===== config.mk =====
export PLATFORM = ihp-sg13g2
export DESIGN_NAME = onehot_pulse_decoder
export DESIGN_NICKNAME = d
export VERILOG_FILES = /design/src/rtl/onehot_dec_pkg.sv /design/src/rtl/dwell_timer.sv /design/src/rtl/onehot_pulse_decoder.sv
export SDC_FILE = /design/constraint.sdc
export NUM_CORES = 1
export LEC_CHECK = 0
export BUFFER_PORTS_ARGS = -buffer_cell sg13g2_buf_2
export CAP_MARGIN = 20
export CORE_MARGIN = 25
export CORE_UTILIZATION = 50
export DETAILED_ROUTE_END_ITERATION = 7
export PLACE_DENSITY = 0.73
export SLEW_MARGIN = 5
export SYNTH_ARGS = -nofsm -noshare
export SYNTH_HDL_FRONTEND = slang
export SYNTH_HIERARCHICAL = 1
export SYNTH_SLANG_ARGS = --single-unit
export TNS_END_PERCENT = 50

===== constraint.sdc =====
create_clock -name clk -period 1.4 [get_ports clk]
set_input_delay 0.14 -clock clk [delete_from_list [all_inputs] [get_ports clk]]
set_output_delay 0.14 -clock clk [all_outputs]
set_load 0.05 [all_outputs]

===== src/rtl/onehot_dec_pkg.sv =====
// rtl/onehot_dec_pkg.sv - shared state enum, counter width and index decode helper
package onehot_dec_pkg;

  localparam int CNT_W = 8;
  localparam int MAX_W = 256;

  typedef enum logic [1:0] {
    ST_IDLE = 2'd0,
    ST_HOLD = 2'd1,
    ST_GAP  = 2'd2
  } state_t;

  // Out-of-range indices decode to all-zero so a caller can never see multi-hot.
  function automatic logic [MAX_W-1:0] idx_to_onehot(input int idx, input int width);
    logic [MAX_W-1:0] r;
    r = '0;
    if (idx >= 0 && idx < width) r = MAX_W'(1) << idx;
    return r;
  endfunction

endpackage


===== src/rtl/dwell_timer.sv =====
// rtl/dwell_timer.sv - loadable down-counter timing the HOLD and GAP phases
module dwell_timer
  import onehot_dec_pkg::*;
(
  input  logic             clk,
  input  logic             rst_n,
  input  logic             load,
  input  logic [CNT_W-1:0] load_val,
  output logic             zero
);

  logic [CNT_W-1:0] cnt_q, cnt_d;

  // Saturates at zero so the idle state needs no explicit enable.
  always_comb begin
    cnt_d = cnt_q;
    if (load)              cnt_d = load_val;
    else if (cnt_q != '0)  cnt_d = cnt_q - CNT_W'(1);
  end

  always_ff @(posedge clk or negedge rst_n) begin
    if (!rst_n) cnt_q <= '0;
    else        cnt_q <= cnt_d;
  end

  assign zero = (cnt_q == '0);

endmodule


===== src/rtl/onehot_pulse_decoder.sv =====
// rtl/onehot_pulse_decoder.sv - decodes an accepted index into a timed one-hot strobe
module onehot_pulse_decoder
  import onehot_dec_pkg::*;
#(
  parameter int IDX_W = 3,
  parameter int OUT_W = 8,
  parameter int HOLD  = 4,
  parameter int GAP   = 1
) (
  input  logic             clk,
  input  logic             rst_n,
  input  logic             in_valid,
  output logic             in_ready,
  input  logic [IDX_W-1:0] in_idx,
  input  logic             in_none,
  output logic             out_valid,
  output logic [OUT_W-1:0] out_onehot,
  output logic             err,
  output logic [7:0]       pulse_cnt
);

  if (IDX_W < 1 || IDX_W > 8) begin : g_bad_idx_w
    $error("onehot_pulse_decoder: IDX_W must be 1..8");
  end
  if (OUT_W < 1 || OUT_W > (2 ** IDX_W)) begin : g_bad_out_w
    $error("onehot_pulse_decoder: OUT_W must be 1..2**IDX_W");
  end
  if (HOLD < 1 || HOLD > 255) begin : g_bad_hold
    $error("onehot_pulse_decoder: HOLD must be 1..255");
  end
  if (GAP < 0 || GAP > 255) begin : g_bad_gap
    $error("onehot_pulse_decoder: GAP must be 0..255");
  end

  localparam logic [CNT_W-1:0] HOLD_LD = CNT_W'(HOLD - 1);
  localparam logic [CNT_W-1:0] GAP_LD  = (GAP > 0) ? CNT_W'(GAP - 1) : '0;

  state_t           state_q, state_d;
  logic [OUT_W-1:0] out_onehot_q, out_onehot_d;
  logic             out_valid_q, out_valid_d;
  logic             err_q, err_d;
  logic [CNT_W-1:0] pulse_cnt_q, pulse_cnt_d;

  logic             tmr_load;
  logic [CNT_W-1:0] tmr_load_val;
  logic             tmr_zero;
  logic             accept;
  logic             idx_oor;

  assign accept  = in_valid && (state_q == ST_IDLE);
  assign idx_oor = int'(in_idx) >= OUT_W;

  always_comb begin
    state_d      = state_q;
    out_onehot_d = out_onehot_q;
    out_valid_d  = out_valid_q;
    err_d        = 1'b0;
    pulse_cnt_d  = pulse_cnt_q;
    tmr_load     = 1'b0;
    tmr_load_val = HOLD_LD;
    case (state_q)
      ST_IDLE: begin
        if (accept) begin
          // in_none takes precedence over a range error on the same request.
          if (in_none) begin
            state_d      = ST_HOLD;
            out_onehot_d = '0;
            out_valid_d  = 1'b1;
            tmr_load     = 1'b1;
          end else if (idx_oor) begin
            err_d = 1'b1;
          end else begin
            state_d      = ST_HOLD;
            out_onehot_d = OUT_W'(idx_to_onehot(int'(in_idx), OUT_W));
            out_valid_d  = 1'b1;
            tmr_load     = 1'b1;
          end
        end
      end
      ST_HOLD: begin
        if (tmr_zero) begin
          pulse_cnt_d  = pulse_cnt_q + CNT_W'(1);
          out_onehot_d = '0;
          out_valid_d  = 1'b0;
          if (GAP > 0) begin
            state_d      = ST_GAP;
            tmr_load     = 1'b1;
            tmr_load_val = GAP_LD;
          end else begin
            state_d = ST_IDLE;
          end
        end
      end
      ST_GAP: begin
        if (tmr_zero) state_d = ST_IDLE;
      end
      default: begin
        state_d      = ST_IDLE;
        out_onehot_d = '0;
        out_valid_d  = 1'b0;
      end
    endcase
  end

  always_ff @(posedge clk or negedge rst_n) begin
    if (!rst_n) begin
      state_q      <= ST_IDLE;
      out_onehot_q <= '0;
      out_valid_q  <= 1'b0;
      err_q        <= 1'b0;
      pulse_cnt_q  <= '0;
    end else begin
      state_q      <= state_d;
      out_onehot_q <= out_onehot_d;
      out_valid_q  <= out_valid_d;
      err_q        <= err_d;
      pulse_cnt_q  <= pulse_cnt_d;
    end
  end

  dwell_timer u_timer (
    .clk      (clk),
    .rst_n    (rst_n),
    .load     (tmr_load),
    .load_val (tmr_load_val),
    .zero     (tmr_zero)
  );

  assign in_ready   = (state_q == ST_IDLE);
  assign out_valid  = out_valid_q;
  assign out_onehot = out_onehot_q;
  assign err        = err_q;
  assign pulse_cnt  = pulse_cnt_q;

endmodule


# Word-level counts from Yosys, hierarchy flattened
# Index checks and enable logic that the tools add are counted.
# totals
regBits,27
inputBits,7
elab_cells,40
out_inout_bits,19
# classes
shifts,1
bitwise,1
muxes,18
addsub,2
eq_ne,5
reduce_logical,8
# ops
operator,count
$mux 8,5
$pmux 8 s3,1
$mux 2,5
$add 8x1->8 const B,1
$logic_not 8->1,1
$reduce_bool 8->1,1
$shl 1x3->8 const A,1
$sub 8x1->8 const B,1
$pmux 2 s3,1
$reduce_and 3->1,2
$mux 1,4
$ne 2x2->1 const B,2
$pmux 1 s3,1
$eq 2x1->1 const B,1
$eq 2x2->1 const B,1
$logic_not 2->1,1
$ne 2x1->1 const B,1
$pmux 1 s2,1
$reduce_and 2->1,1
$reduce_bool 2->1,1
$logic_and 1x1->1,1
$not 1->1,1

# Depth between registers and ports, before layout
# Gate-level depths: netlist of the first run.
# depth
ltp_word,5
ltp_mapped,8
depth_no_buf,6

# Cells and area by module
# The synthesis of the first run kept the hierarchy.
# modules_own_cells
module,cells_per_inst,n_inst,seq_area_each_um2,area_per_inst_um2
onehot_pulse_decoder,85,1,930.8,1589.4
dwell_timer,46,1,391.9,791.0

# Least setup slack after synthesis of the first run
# No wires, ideal clock.
# synth_timing
path_type,register -> register
startpoint,reg u_timer.cnt_q[0]
endpoint,reg u_timer.cnt_q[5]
n_path_buf,2
setup_ps,128
arrival_ps,1142
period_less_slack_ps,1270
t_required_ps,1272
path_stages_with_launch,9
slack_ps,130
cell_sequence,dfrbpq_1 -> or4_1 -> buf_4 -> nor2b_2 -> a21oi_1 -> nor2_1 -> buf_1 -> nor2_1 -> a22oi_1
# synth_between
elab_chain_cells,4
elab_cells_between_ends,8
classes_between,add/sub: 1; mux: 4; reduce/logical: 3
# synth_lines
item,line_no,rtl
from (decl),dwell_timer.sv:12,"logic [CNT_W-1:0] cnt_q, cnt_d;"
from (signal assigned),dwell_timer.sv:23,else cnt_q <= cnt_d;
$logic_not 8->1 *,dwell_timer.sv:26,assign zero = (cnt_q == '0);
named net tmr_zero,onehot_pulse_decoder.sv:46,logic tmr_zero;
$mux 1 *,onehot_pulse_decoder.sv:81,if (tmr_zero) begin
$pmux 1 s2 *,onehot_pulse_decoder.sv:61,case (state_q)
named net tmr_load,onehot_pulse_decoder.sv:44,logic tmr_load;
$mux 8 or $reduce_bool 2->1 (tied branches),n/a,
# The timed path passes the listed nets; every way through them passes the cells marked *. The select of a mux whose other input is x is not followed.
# A chain may end at the register's enable or synchronous reset.

# Final worst setup path of the first run
# layout_timing
startpoint,reg u_timer.cnt_q[6]
endpoint,"reg pulse_cnt_q[6], in the netlist pulse_cnt[6]"
# layout_between
elab_chain_cells,2
# layout_lines
item,line_no,rtl
$logic_not 8->1,dwell_timer.sv:26,
named net tmr_zero,onehot_pulse_decoder.sv:46,
$reduce_and 2->1 (no source line),n/a,
to (signal assigned),onehot_pulse_decoder.sv:117,pulse_cnt_q <= pulse_cnt_d;
to (decl),onehot_pulse_decoder.sv:42,"logic [CNT_W-1:0] pulse_cnt_q, pulse_cnt_d;"
# The timed path passes the listed nets, and every way through them passes these cells.

==> results.sh, run 1 <==
export IMPL_metal2_usage_pct=11.30
export IMPL_p_per_area_mw_per_mm2=884.7
export IMPL_clkSinkCount=27
export IMPL_start_util_pct=54.35
export IMPL_yosys_area_top_type_share_pct=55.57
export IMPL_synth_ff_type="dfrbpq_1"
export IMPL_crit_family="simple AND/OR/NAND/NOR gates"
export IMPL_crit_start="u_timer/cnt_q[6]"
export IMPL_h_tree_depth=2
export IMPL_worstReg2RegStart="u_timer/cnt_q[6]"
export IMPL_overflow=0
export IMPL_max_stage_delay_ns=0.25
export IMPL_drc=0
export IMPL_cap_violations=0
export IMPL_holdCritPathClass="input pin to flop"
export IMPL_clock_skew_ns=0.007598
export IMPL_ant_nets=0
export IMPL_hold_ws_ns=0.1573
export IMPL_boundaryPins=26
export IMPL_avgSynthCellArea_sq_um=18.17
export IMPL_yosysWarnings=4
export IMPL_cp_max_fo=6
export IMPL_diodes=0
export IMPL_synth_seq_area_share_pct=55.57
export IMPL_dr_pass1_iters=4
export IMPL_ctsRootBufferMaster="buf_2"
export IMPL_fp_row_count=17
export IMPL_grt_pass1_vias=1039
export IMPL_max_freq_mhz=785.7
export IMPL_cts_tree="done"
export IMPL_cp_end_kind="flop"
export IMPL_hpwlAfterDp_um=3145
export IMPL_ys_types=27
export IMPL_gp_congestion=0.5072
export IMPL_wl_um=4011
export IMPL_relSlewSlack_pct=87.65
export IMPL_worstPathArrival_ns=1.35
export IMPL_numCtsBuffers=5
export IMPL_syn_inst=131
export IMPL_taps=0
export IMPL_initialDrtViolationCount=75
export IMPL_antenna_found_initial=0
export IMPL_period_needed_ns=1.273
export IMPL_use_metal4_pct=0
export IMPL_drive_gt1_share_pct=21.84
export IMPL_die_area_sq_mm=0.01416
export IMPL_vias_per_cell=5.672
export IMPL_worst_setup_path_start_kind="flop"
export IMPL_critPathBufInv=1
export IMPL_tightest_slew_ns=0.3096
export IMPL_fin_nets=182
export IMPL_fp_dieH_um=119
export IMPL_multi_input_area_sq_um=959.8
export IMPL_vias=987
export IMPL_grt_pass1_wl_um=6393
export IMPL_drv_fanout=0
export IMPL_portBuffers=24
export IMPL_yosysTopAreaCell="dfrbpq_1"
export IMPL_path_class="flop to flop"
export IMPL_fillCellCount=233
export IMPL_hold_violations=0
export IMPL_seq_area_sq_mm=0.001325
export IMPL_grt_busiest_layer="Metal2"
export IMPL_synth_area_leaders="dfrbpq_1, a21o_1, nor4_1"
export IMPL_die_w_um=119
export IMPL_place_area_sq_mm=0.002662
export IMPL_netlist_area_sq_mm=0.002380
export IMPL_core_area_sq_mm=0.004380
export IMPL_min_from="in_idx[0]"
export IMPL_synth_seq_cells=27
export IMPL_path_clk_slew_ns=0.08
export IMPL_crit_slowest_cell="dfrbpq_1"
export IMPL_cts_hold_buffers_added=0
export IMPL_grt_max_degree=9
export IMPL_grtUsageTotal_pct=4.186
export IMPL_clock_path_buffers=2
export IMPL_outcome="finished clean"
export IMPL_p_leak_nw=112.9
export IMPL_area_delta_synth_final_pct=15.40
export IMPL_maxSlewViolCount=0
export IMPL_routedWlPerCell_um=23.05
export IMPL_vdd_ir_drop_max_mv=10.71
export IMPL_worstPathRequired_ns=1.48
export IMPL_setup_viol=0
export IMPL_final_area_sq_mm=0.002747
export IMPL_use_metal3_pct=6.072
export IMPL_crit_chain="nor4_2 > nor2b_2 > nand3b_1 > buf_1 > nor4_1 > xor2_1"
export IMPL_clk_latency_ns=0.21
export IMPL_final_period_utilization_pct=90.91
## area by class of cell
type / count / area share, %
flip-flops and latches: 27 / 48.22
clock inverters: 1 / 0.1982
clock buffers: 5 / 1.651
tie cells: 7 / 1.849
inverters: 9 / 1.783
repair buffers: 37 / 11.36
multi-input cells: 88 / 34.94
## synth_stat cells (all sizes together), types with 4 or more instances
cell and instances:
buf 6, a21o 11, nor3 7, dfrbpq 27
nand2b 6, nand2 7, nor2 7, nor4 12
inv 9, a21oi 5, xor2 6, nor2b 4
o21ai 7
## flip-flops by register name, summed over array words and instances, names as in the netlist
| signal | cells |
|---|---|
| out_onehot | 8 |
| pulse_cnt | 8 |
| u_timer/cnt_q | 8 |
| state_q | 2 |
| out_valid | 1 |
## worst register-to-register path, stage delays in order, from the launching register on
cell and delay (ns):
dfrbpq_1 0.25, nor4_2 0.16, nor2b_2 0.18, nand3b_1 0.11, buf_1 0.11, nor4_1 0.19, xor2_1 0.14
## per-layer routing
layer   up-vias  wire length [um]
Metal5        -                 0
Metal4        0                19
Metal3        8              1594
Metal2      425              2397
Metal1      554                 -
## power by group
part           switching [mW]  internal (mW)
combinational           0.427          0.289
clock                   0.151         0.0741
sequential              0.128           1.36
## stage by stage
step / cells / TNS [ns] / setup slack (ns) / total power [mW] / utilization (%)
final: 174 / 0 / 0.1273 / 2.430 / 62.72
after global placement: 166 / 0 / 0.1298 / 2.192 / 60.77
after global routing: 174 / -0.008473 / -0.008473 / 2.560 / 62.72
after detailed placement: 166 / 0 / 0.01877 / 2.218 / 60.77
after CTS: 173 / 0 / 0.06917 / 2.433 / 62.10
after floorplan: 137 / 0 / 0.1300 / 2.023 / -
## placed cells by master (no fill, tap or decap)
cell	n
or2_2	2
nor2b_2	1
nor2b_1	3
dfrbpq_2	1
nand3b_1	1
buf_2	29
nor2_1	7
nor3_1	5
xor2_1	6
or4_1	1
a22oi_1	3
tielo	7
nor4_2	1
or2_1	1
nand2b_1	6
dfrbpq_1	26
a21o_1	11
o21ai_1	7
nor4_1	11
nor3_2	2
a21oi_1	5
inv_1	10
buf_1	13
xnor2_1	3
nand2_1	7
mux2_1	2
nand3_1	1
or3_2	2
## worst paths after layout
path / end / slack (ns) / cells past startpoint
max in group asynchronous: out_onehot[3] / 0.92 / 2
max: pulse_cnt[6] / 0.13 / 6
min in group asynchronous: pulse_cnt[1] / 0.18 / 1
max reg2reg: pulse_cnt[6] / 0.13 / 6
min: out_onehot[4] / 0.16 / 3
min reg2reg: pulse_cnt[7] / 0.29 / 1
## cell families (layout without fill, tap and decap cells)
group	Yosys count	in the layout	synth area share [%]
other cells	1	7	0.3049
buf+inv	15	52	4.573
compound gates	26	26	11.81
xor+xnor	9	9	5.488
flops	27	27	55.57
mux	2	2	1.524
simple gates	51	51	20.73
## what timing repair did
item,CTS,global route
setup buffers,1,1
gates resized for setup,0,3
pin swaps,0,0
endpoints found under the setup margin,1,12
No activity file was read; power rests on OpenSTA's default activity.
==> run 2: changes to the inputs <==
- GPL_TIMING_DRIVEN: default -> 0
==> results.sh, run 2 (synthesized netlist as in run 1, its figures left out) <==
export IMPL_outcome="finished clean"
export IMPL_hpwlAfterDp_um=3097
export IMPL_ctsRootBufferMaster="buf_2"
export IMPL_fin_cells=180
export IMPL_rsz0062_at_grt="yes"
export IMPL_h_tree_depth=2
export IMPL_path_clk_slew_ns=0.07
export IMPL_fp_row_count=17
export IMPL_initialDrtViolationCount=48
export IMPL_worstPathRequired_ns=1.48
export IMPL_power_mw=2.467
export IMPL_clkSinkCount=27
export IMPL_cp_common_cell="buf_4"
export IMPL_drv_fanout=0
export IMPL_critPathBufInv=3
export IMPL_p_leak_nw=111.8
export IMPL_finalWorstSetupSlack_ns=0.08524
export IMPL_max_freq_mhz=760.6
export IMPL_boundaryPins=26
export IMPL_worst_setup_path_start_kind="flop"
export IMPL_die_area_sq_mm=0.01416
export IMPL_grt_max_degree=9
export IMPL_maxSlewViolCount=0
export IMPL_cp_max_fo=8
export IMPL_hold_violations=0
export IMPL_start_util_pct=54.35
export IMPL_relSlewSlack_pct=90.96
export IMPL_vias=1036
export IMPL_grtUsageTotal_pct=4.113
export IMPL_cts_tree="done"
export IMPL_hold_ws_ns=0.1653
export IMPL_antenna_found_initial=0
export IMPL_crit_slowest_cell="dfrbpq_2"
export IMPL_gp_congestion=0.5078
export IMPL_overflow=0
export IMPL_worstPathArrival_ns=1.39
export IMPL_r2r_slack_ns=0.09
export IMPL_period_needed_ns=1.315
export IMPL_area_delta_synth_final_pct=18.98
export IMPL_routedWlPerCell_um=22.87
export IMPL_portBuffers=24
export IMPL_fillCellCount=220
export IMPL_tightest_slew_ns=0.2266
export IMPL_crit_chain="or4_1 > buf_4 > nor2b_2 > nand3b_1 > buf_4 > buf_2 > nor3_1 > xor2_1"
export IMPL_clock_path_buffers=2
export IMPL_path_class="flop to flop"
export IMPL_die_w_um=119
export IMPL_dr_pass1_iters=4
export IMPL_clock_skew_ns=0.005073
export IMPL_cap_violations=0
export IMPL_final_period_utilization_pct=93.91
export IMPL_vdd_ir_drop_max_mv=7.113
export IMPL_fp_dieH_um=119
export IMPL_layout_commonest_cell="buf_2"
export IMPL_ant_nets=0
export IMPL_fin_setup_tns_ns=0
export IMPL_clk_latency_ns=0.20
export IMPL_drive_gt1_share_pct=25.56
export IMPL_p_per_area_mw_per_mm2=871.1
export IMPL_fin_nets=188
export IMPL_dp_cells=168
export IMPL_taps=0
export IMPL_wl_um=4116
export IMPL_vias_per_cell=5.756
export IMPL_crit_family="simple AND/OR/NAND/NOR gates"
export IMPL_core_area_sq_mm=0.004380
export IMPL_cp_end_kind="flop"
export IMPL_preCtsSetupSlack_ns=-0.1826
export IMPL_diodes=0
export IMPL_setup_viol=0
export IMPL_final_cell_mix="buf_2, dfrbpq_1, buf_1, a21o_1"
export IMPL_numCtsBuffers=5
export IMPL_holdCritPathClass="input pin to flop"
export IMPL_max_stage_delay_ns=0.22
export IMPL_drc=0
export IMPL_grt_pass1_vias=1036
export IMPL_grt_pass1_wl_um=6451
[run 2: cell type report]
cell class,count,area (sq um),share of cell area (%)
Multi-Input combinational cell,88,974.3,34.40
Timing Repair Buffer,38,328.4,11.60
Clock inverter,1,5.443,0.1922
Buffer,5,52.62,1.858
Inverter,9,48.99,1.730
Clock buffer,5,45.36,1.602
Sequential cell,27,1326,46.83
Tie cell,7,50.80,1.794
[run 2: path summary, 6_finish.rpt]
path	start	endpoint	cells past startpoint
setup / recovery	u_timer/cnt_q[0]	pulse_cnt[3]	8
hold / removal	in_idx[0]	out_onehot[4]	3
setup reg to reg	u_timer/cnt_q[0]	pulse_cnt[3]	8
hold reg to reg	pulse_cnt[7]	pulse_cnt[7]	1
max in group asynchronous	rst_n	state_q[1]	3
min in group asynchronous	rst_n	u_timer/cnt_q[4]	2
[run 2: power by group]
group,internal [mW],switching (mW)
Sequential,1.36,0.145
Combinational,0.314,0.424
Clock,0.0740,0.145
[run 2: repair_timing]
item,in CTS,in global routing
gates resized for setup,5,4
pin swaps,0,2
setup buffers,3,4
hold buffers,0,0
endpoints found under the setup margin,8,7
cloned,0,0
[run 2: layer usage]
metal   track usage (%)  up-vias  routed length [um]
Metal5                0        -                   0
Metal3            6.148       17                1713
Metal2            10.87      455                2337
Metal1                -      564                   -
Metal4                0        0                  65
[run 2: metrics by stage]
step	area [sq um]	utilization, %
after global routing	2832	64.66
final	2832	64.66
after floorplan	2424	-
after global placement	2642	60.31
after detailed placement	2693	61.47
after CTS	2794	63.79
[run 2: worst reg2reg max path, stage by stage (launching register included)]
cell	delay, ns
dfrbpq_2	0.22
or4_1	0.21
buf_4	0.10
nor2b_2	0.09
nand3b_1	0.10
buf_4	0.10
buf_2	0.12
nor3_1	0.14
xor2_1	0.13
==> run 3: changes to the inputs <==
- RECOVER_POWER: default -> 25
- SLEW_MARGIN: 5 -> 25
==> results.sh, run 3 (synthesized netlist as in run 1, its figures left out) <==
export IMPL_outcome="finished clean"
export IMPL_crit_start="u_timer/cnt_q[0]"
export IMPL_rr_worst_depth=8
export IMPL_clk_latency_ns=0.20
export IMPL_seq_area_sq_mm=0.001326
export IMPL_vias_per_cell=5.756
export IMPL_cts_tree="done"
export IMPL_path_class="flop to flop"
export IMPL_ctsRootBufferMaster="buf_2"
export IMPL_drive_gt1_share_pct=25.00
export IMPL_antenna_found_initial=0
export IMPL_grt_pass1_vias=1036
export IMPL_boundaryPins=26
export IMPL_fp_row_count=17
export IMPL_hold_path_endpoint="out_onehot[4]"
export IMPL_hold_ws_ns=0.1653
export IMPL_vias=1036
export IMPL_cp_end_kind="flop"
export IMPL_final_period_utilization_pct=93.91
export IMPL_crit_chain="or4_1 > buf_4 > nor2b_2 > nand3b_1 > buf_4 > buf_2 > nor3_1 > xor2_1"
export IMPL_numCtsBuffers=5
export IMPL_finalWorstSetupSlack_ns=0.08524
export IMPL_clock_path_buffers=2
export IMPL_clock_skew_ns=0.005073
export IMPL_relSlewSlack_pct=90.96
export IMPL_taps=0
export IMPL_vdd_ir_drop_max_mv=7.113
export IMPL_p_leak_nw=112.2
export IMPL_layout_commonest_cell="buf_2"
export IMPL_start_util_pct=54.35
export IMPL_diodes=0
export IMPL_cp_max_fo=8
export IMPL_ant_nets=0
export IMPL_hold_violations=0
export IMPL_core_area_sq_mm=0.004380
export IMPL_dr_pass1_iters=4
export IMPL_fillCellCount=219
export IMPL_die_area_sq_mm=0.01416
export IMPL_crit_slowest_cell="dfrbpq_2"
export IMPL_grt_pass1_wl_um=6451
export IMPL_r2r_slack_ns=0.09
export IMPL_holdCritPathClass="input pin to flop"
export IMPL_preCtsSetupSlack_ns=-0.1826
export IMPL_hpwlAfterDp_um=3097
export IMPL_gp_congestion=0.5078
export IMPL_overflow=0
export IMPL_final_cell_mix="buf_2, dfrbpq_1, buf_1, a21o_1"
export IMPL_finalCoreUtilization_pct=64.62
export IMPL_max_freq_mhz=760.6
export IMPL_drc=0
export IMPL_worstPathRequired_ns=1.48
export IMPL_max_stage_delay_ns=0.22
export IMPL_hold_depth=3
export IMPL_tightest_slew_ns=0.2266
export IMPL_worstReg2RegStart="u_timer/cnt_q[0]"
export IMPL_wl_um=4113
export IMPL_grt_max_degree=9
export IMPL_reg2reg_to="pulse_cnt[3]"
export IMPL_routedWlPerCell_um=22.85
export IMPL_cts_hold_buffers_added=0
export IMPL_cap_violations=0
export IMPL_drv_fanout=0
export IMPL_multi_input_area_sq_um=974.3
export IMPL_clkSinkCount=27
export IMPL_path_clk_slew_ns=0.07
export IMPL_setup_viol=0
export IMPL_cp_common_cell="buf_4"
export IMPL_grtUsageTotal_pct=4.113
export IMPL_fp_dieH_um=119
export IMPL_min_from="in_idx[0]"
export IMPL_fin_nets=188
export IMPL_period_needed_ns=1.315
export IMPL_worst_setup_path_start_kind="flop"
export IMPL_p_per_area_mw_per_mm2=871.6
export IMPL_area_delta_synth_final_pct=18.90
export IMPL_maxSlewViolCount=0
export IMPL_h_tree_depth=2
export IMPL_portBuffers=24
export IMPL_die_w_um=119
export IMPL_worstPathArrival_ns=1.39
export IMPL_rsz0062_at_grt="yes"
export IMPL_initialDrtViolationCount=49
run 3: cell types whose count changed in the layout (fill, tap and decap cells not counted):
cell | before | now
buf_1 | 14 | 15
buf_2 | 31 | 30
run 3: timing repair:
action                     in CTS  in global routing
setup endpoints to repair       8                  7
cloned                          0                  0
gates resized for setup         5                  4
hold endpoints to repair        0                  0
pin swaps                       0                  2
setup buffers                   3                  4
run 3: worst max-delay path, delay by kind of cell (launching register included):
family        cells  cell delay (ns)
xor+xnor          1             0.13
buf+inv           3             0.32
flops             1             0.22
simple gates      4             0.53
run 3: power by group:
group	switching (mW)	internal [mW]	total, mW
registers	0.145	1.36	1.51
clock network	0.145	0.0740	0.220
logic	0.424	0.314	0.738
total	0.715	1.75	2.47
run 3: layer usage:
layer	part of all wire [%]	wire length (um)	GRT usage (%)	vias to the layer above
Metal1	-	-	-	564
Metal5	0	0	0	-
Metal4	1.6	65	0	0
Metal3	42	1711	6.148	17
Metal2	57	2337	10.87	455
run 3: final cells by class:
class | instances | share of cell area (%)
Multi-Input combinational cell | 88 | 34.42
Tie cell | 7 | 1.795
Timing Repair Buffer | 38 | 11.54
Buffer | 5 | 1.859
Clock inverter | 1 | 0.1923
Inverter | 9 | 1.731
Clock buffer | 5 | 1.603
Sequential cell | 27 | 46.86
run 3: stage by stage:
| step | TNS (ns) | area, sq um | power, mW | cells |
|---|---|---|---|---|
| 5_1_grt | -0.02541 | 2830 | 2.594 | 180 |
| 3_5_place_dp | -0.7886 | 2693 | 2.234 | 168 |
| 2_1_floorplan | 0 | 2424 | 2.023 | 137 |
| 4_1_cts | 0 | 2794 | 2.457 | 177 |
| 3_3_place_gp | -0.2440 | 2642 | 2.187 | 161 |
| 6_report | 0 | 2830 | 2.467 | 180 |
run 3: worst max-delay path by stage:
stage,end,cells after the start
after floorplan,u_timer/cnt_q[5],8
after CTS,u_timer/cnt_q[5],9
after global routing,pulse_cnt[7],8
after detailed placement,u_timer/cnt_q[5],8
final,pulse_cnt[3],8
after global placement,u_timer/cnt_q[5],7
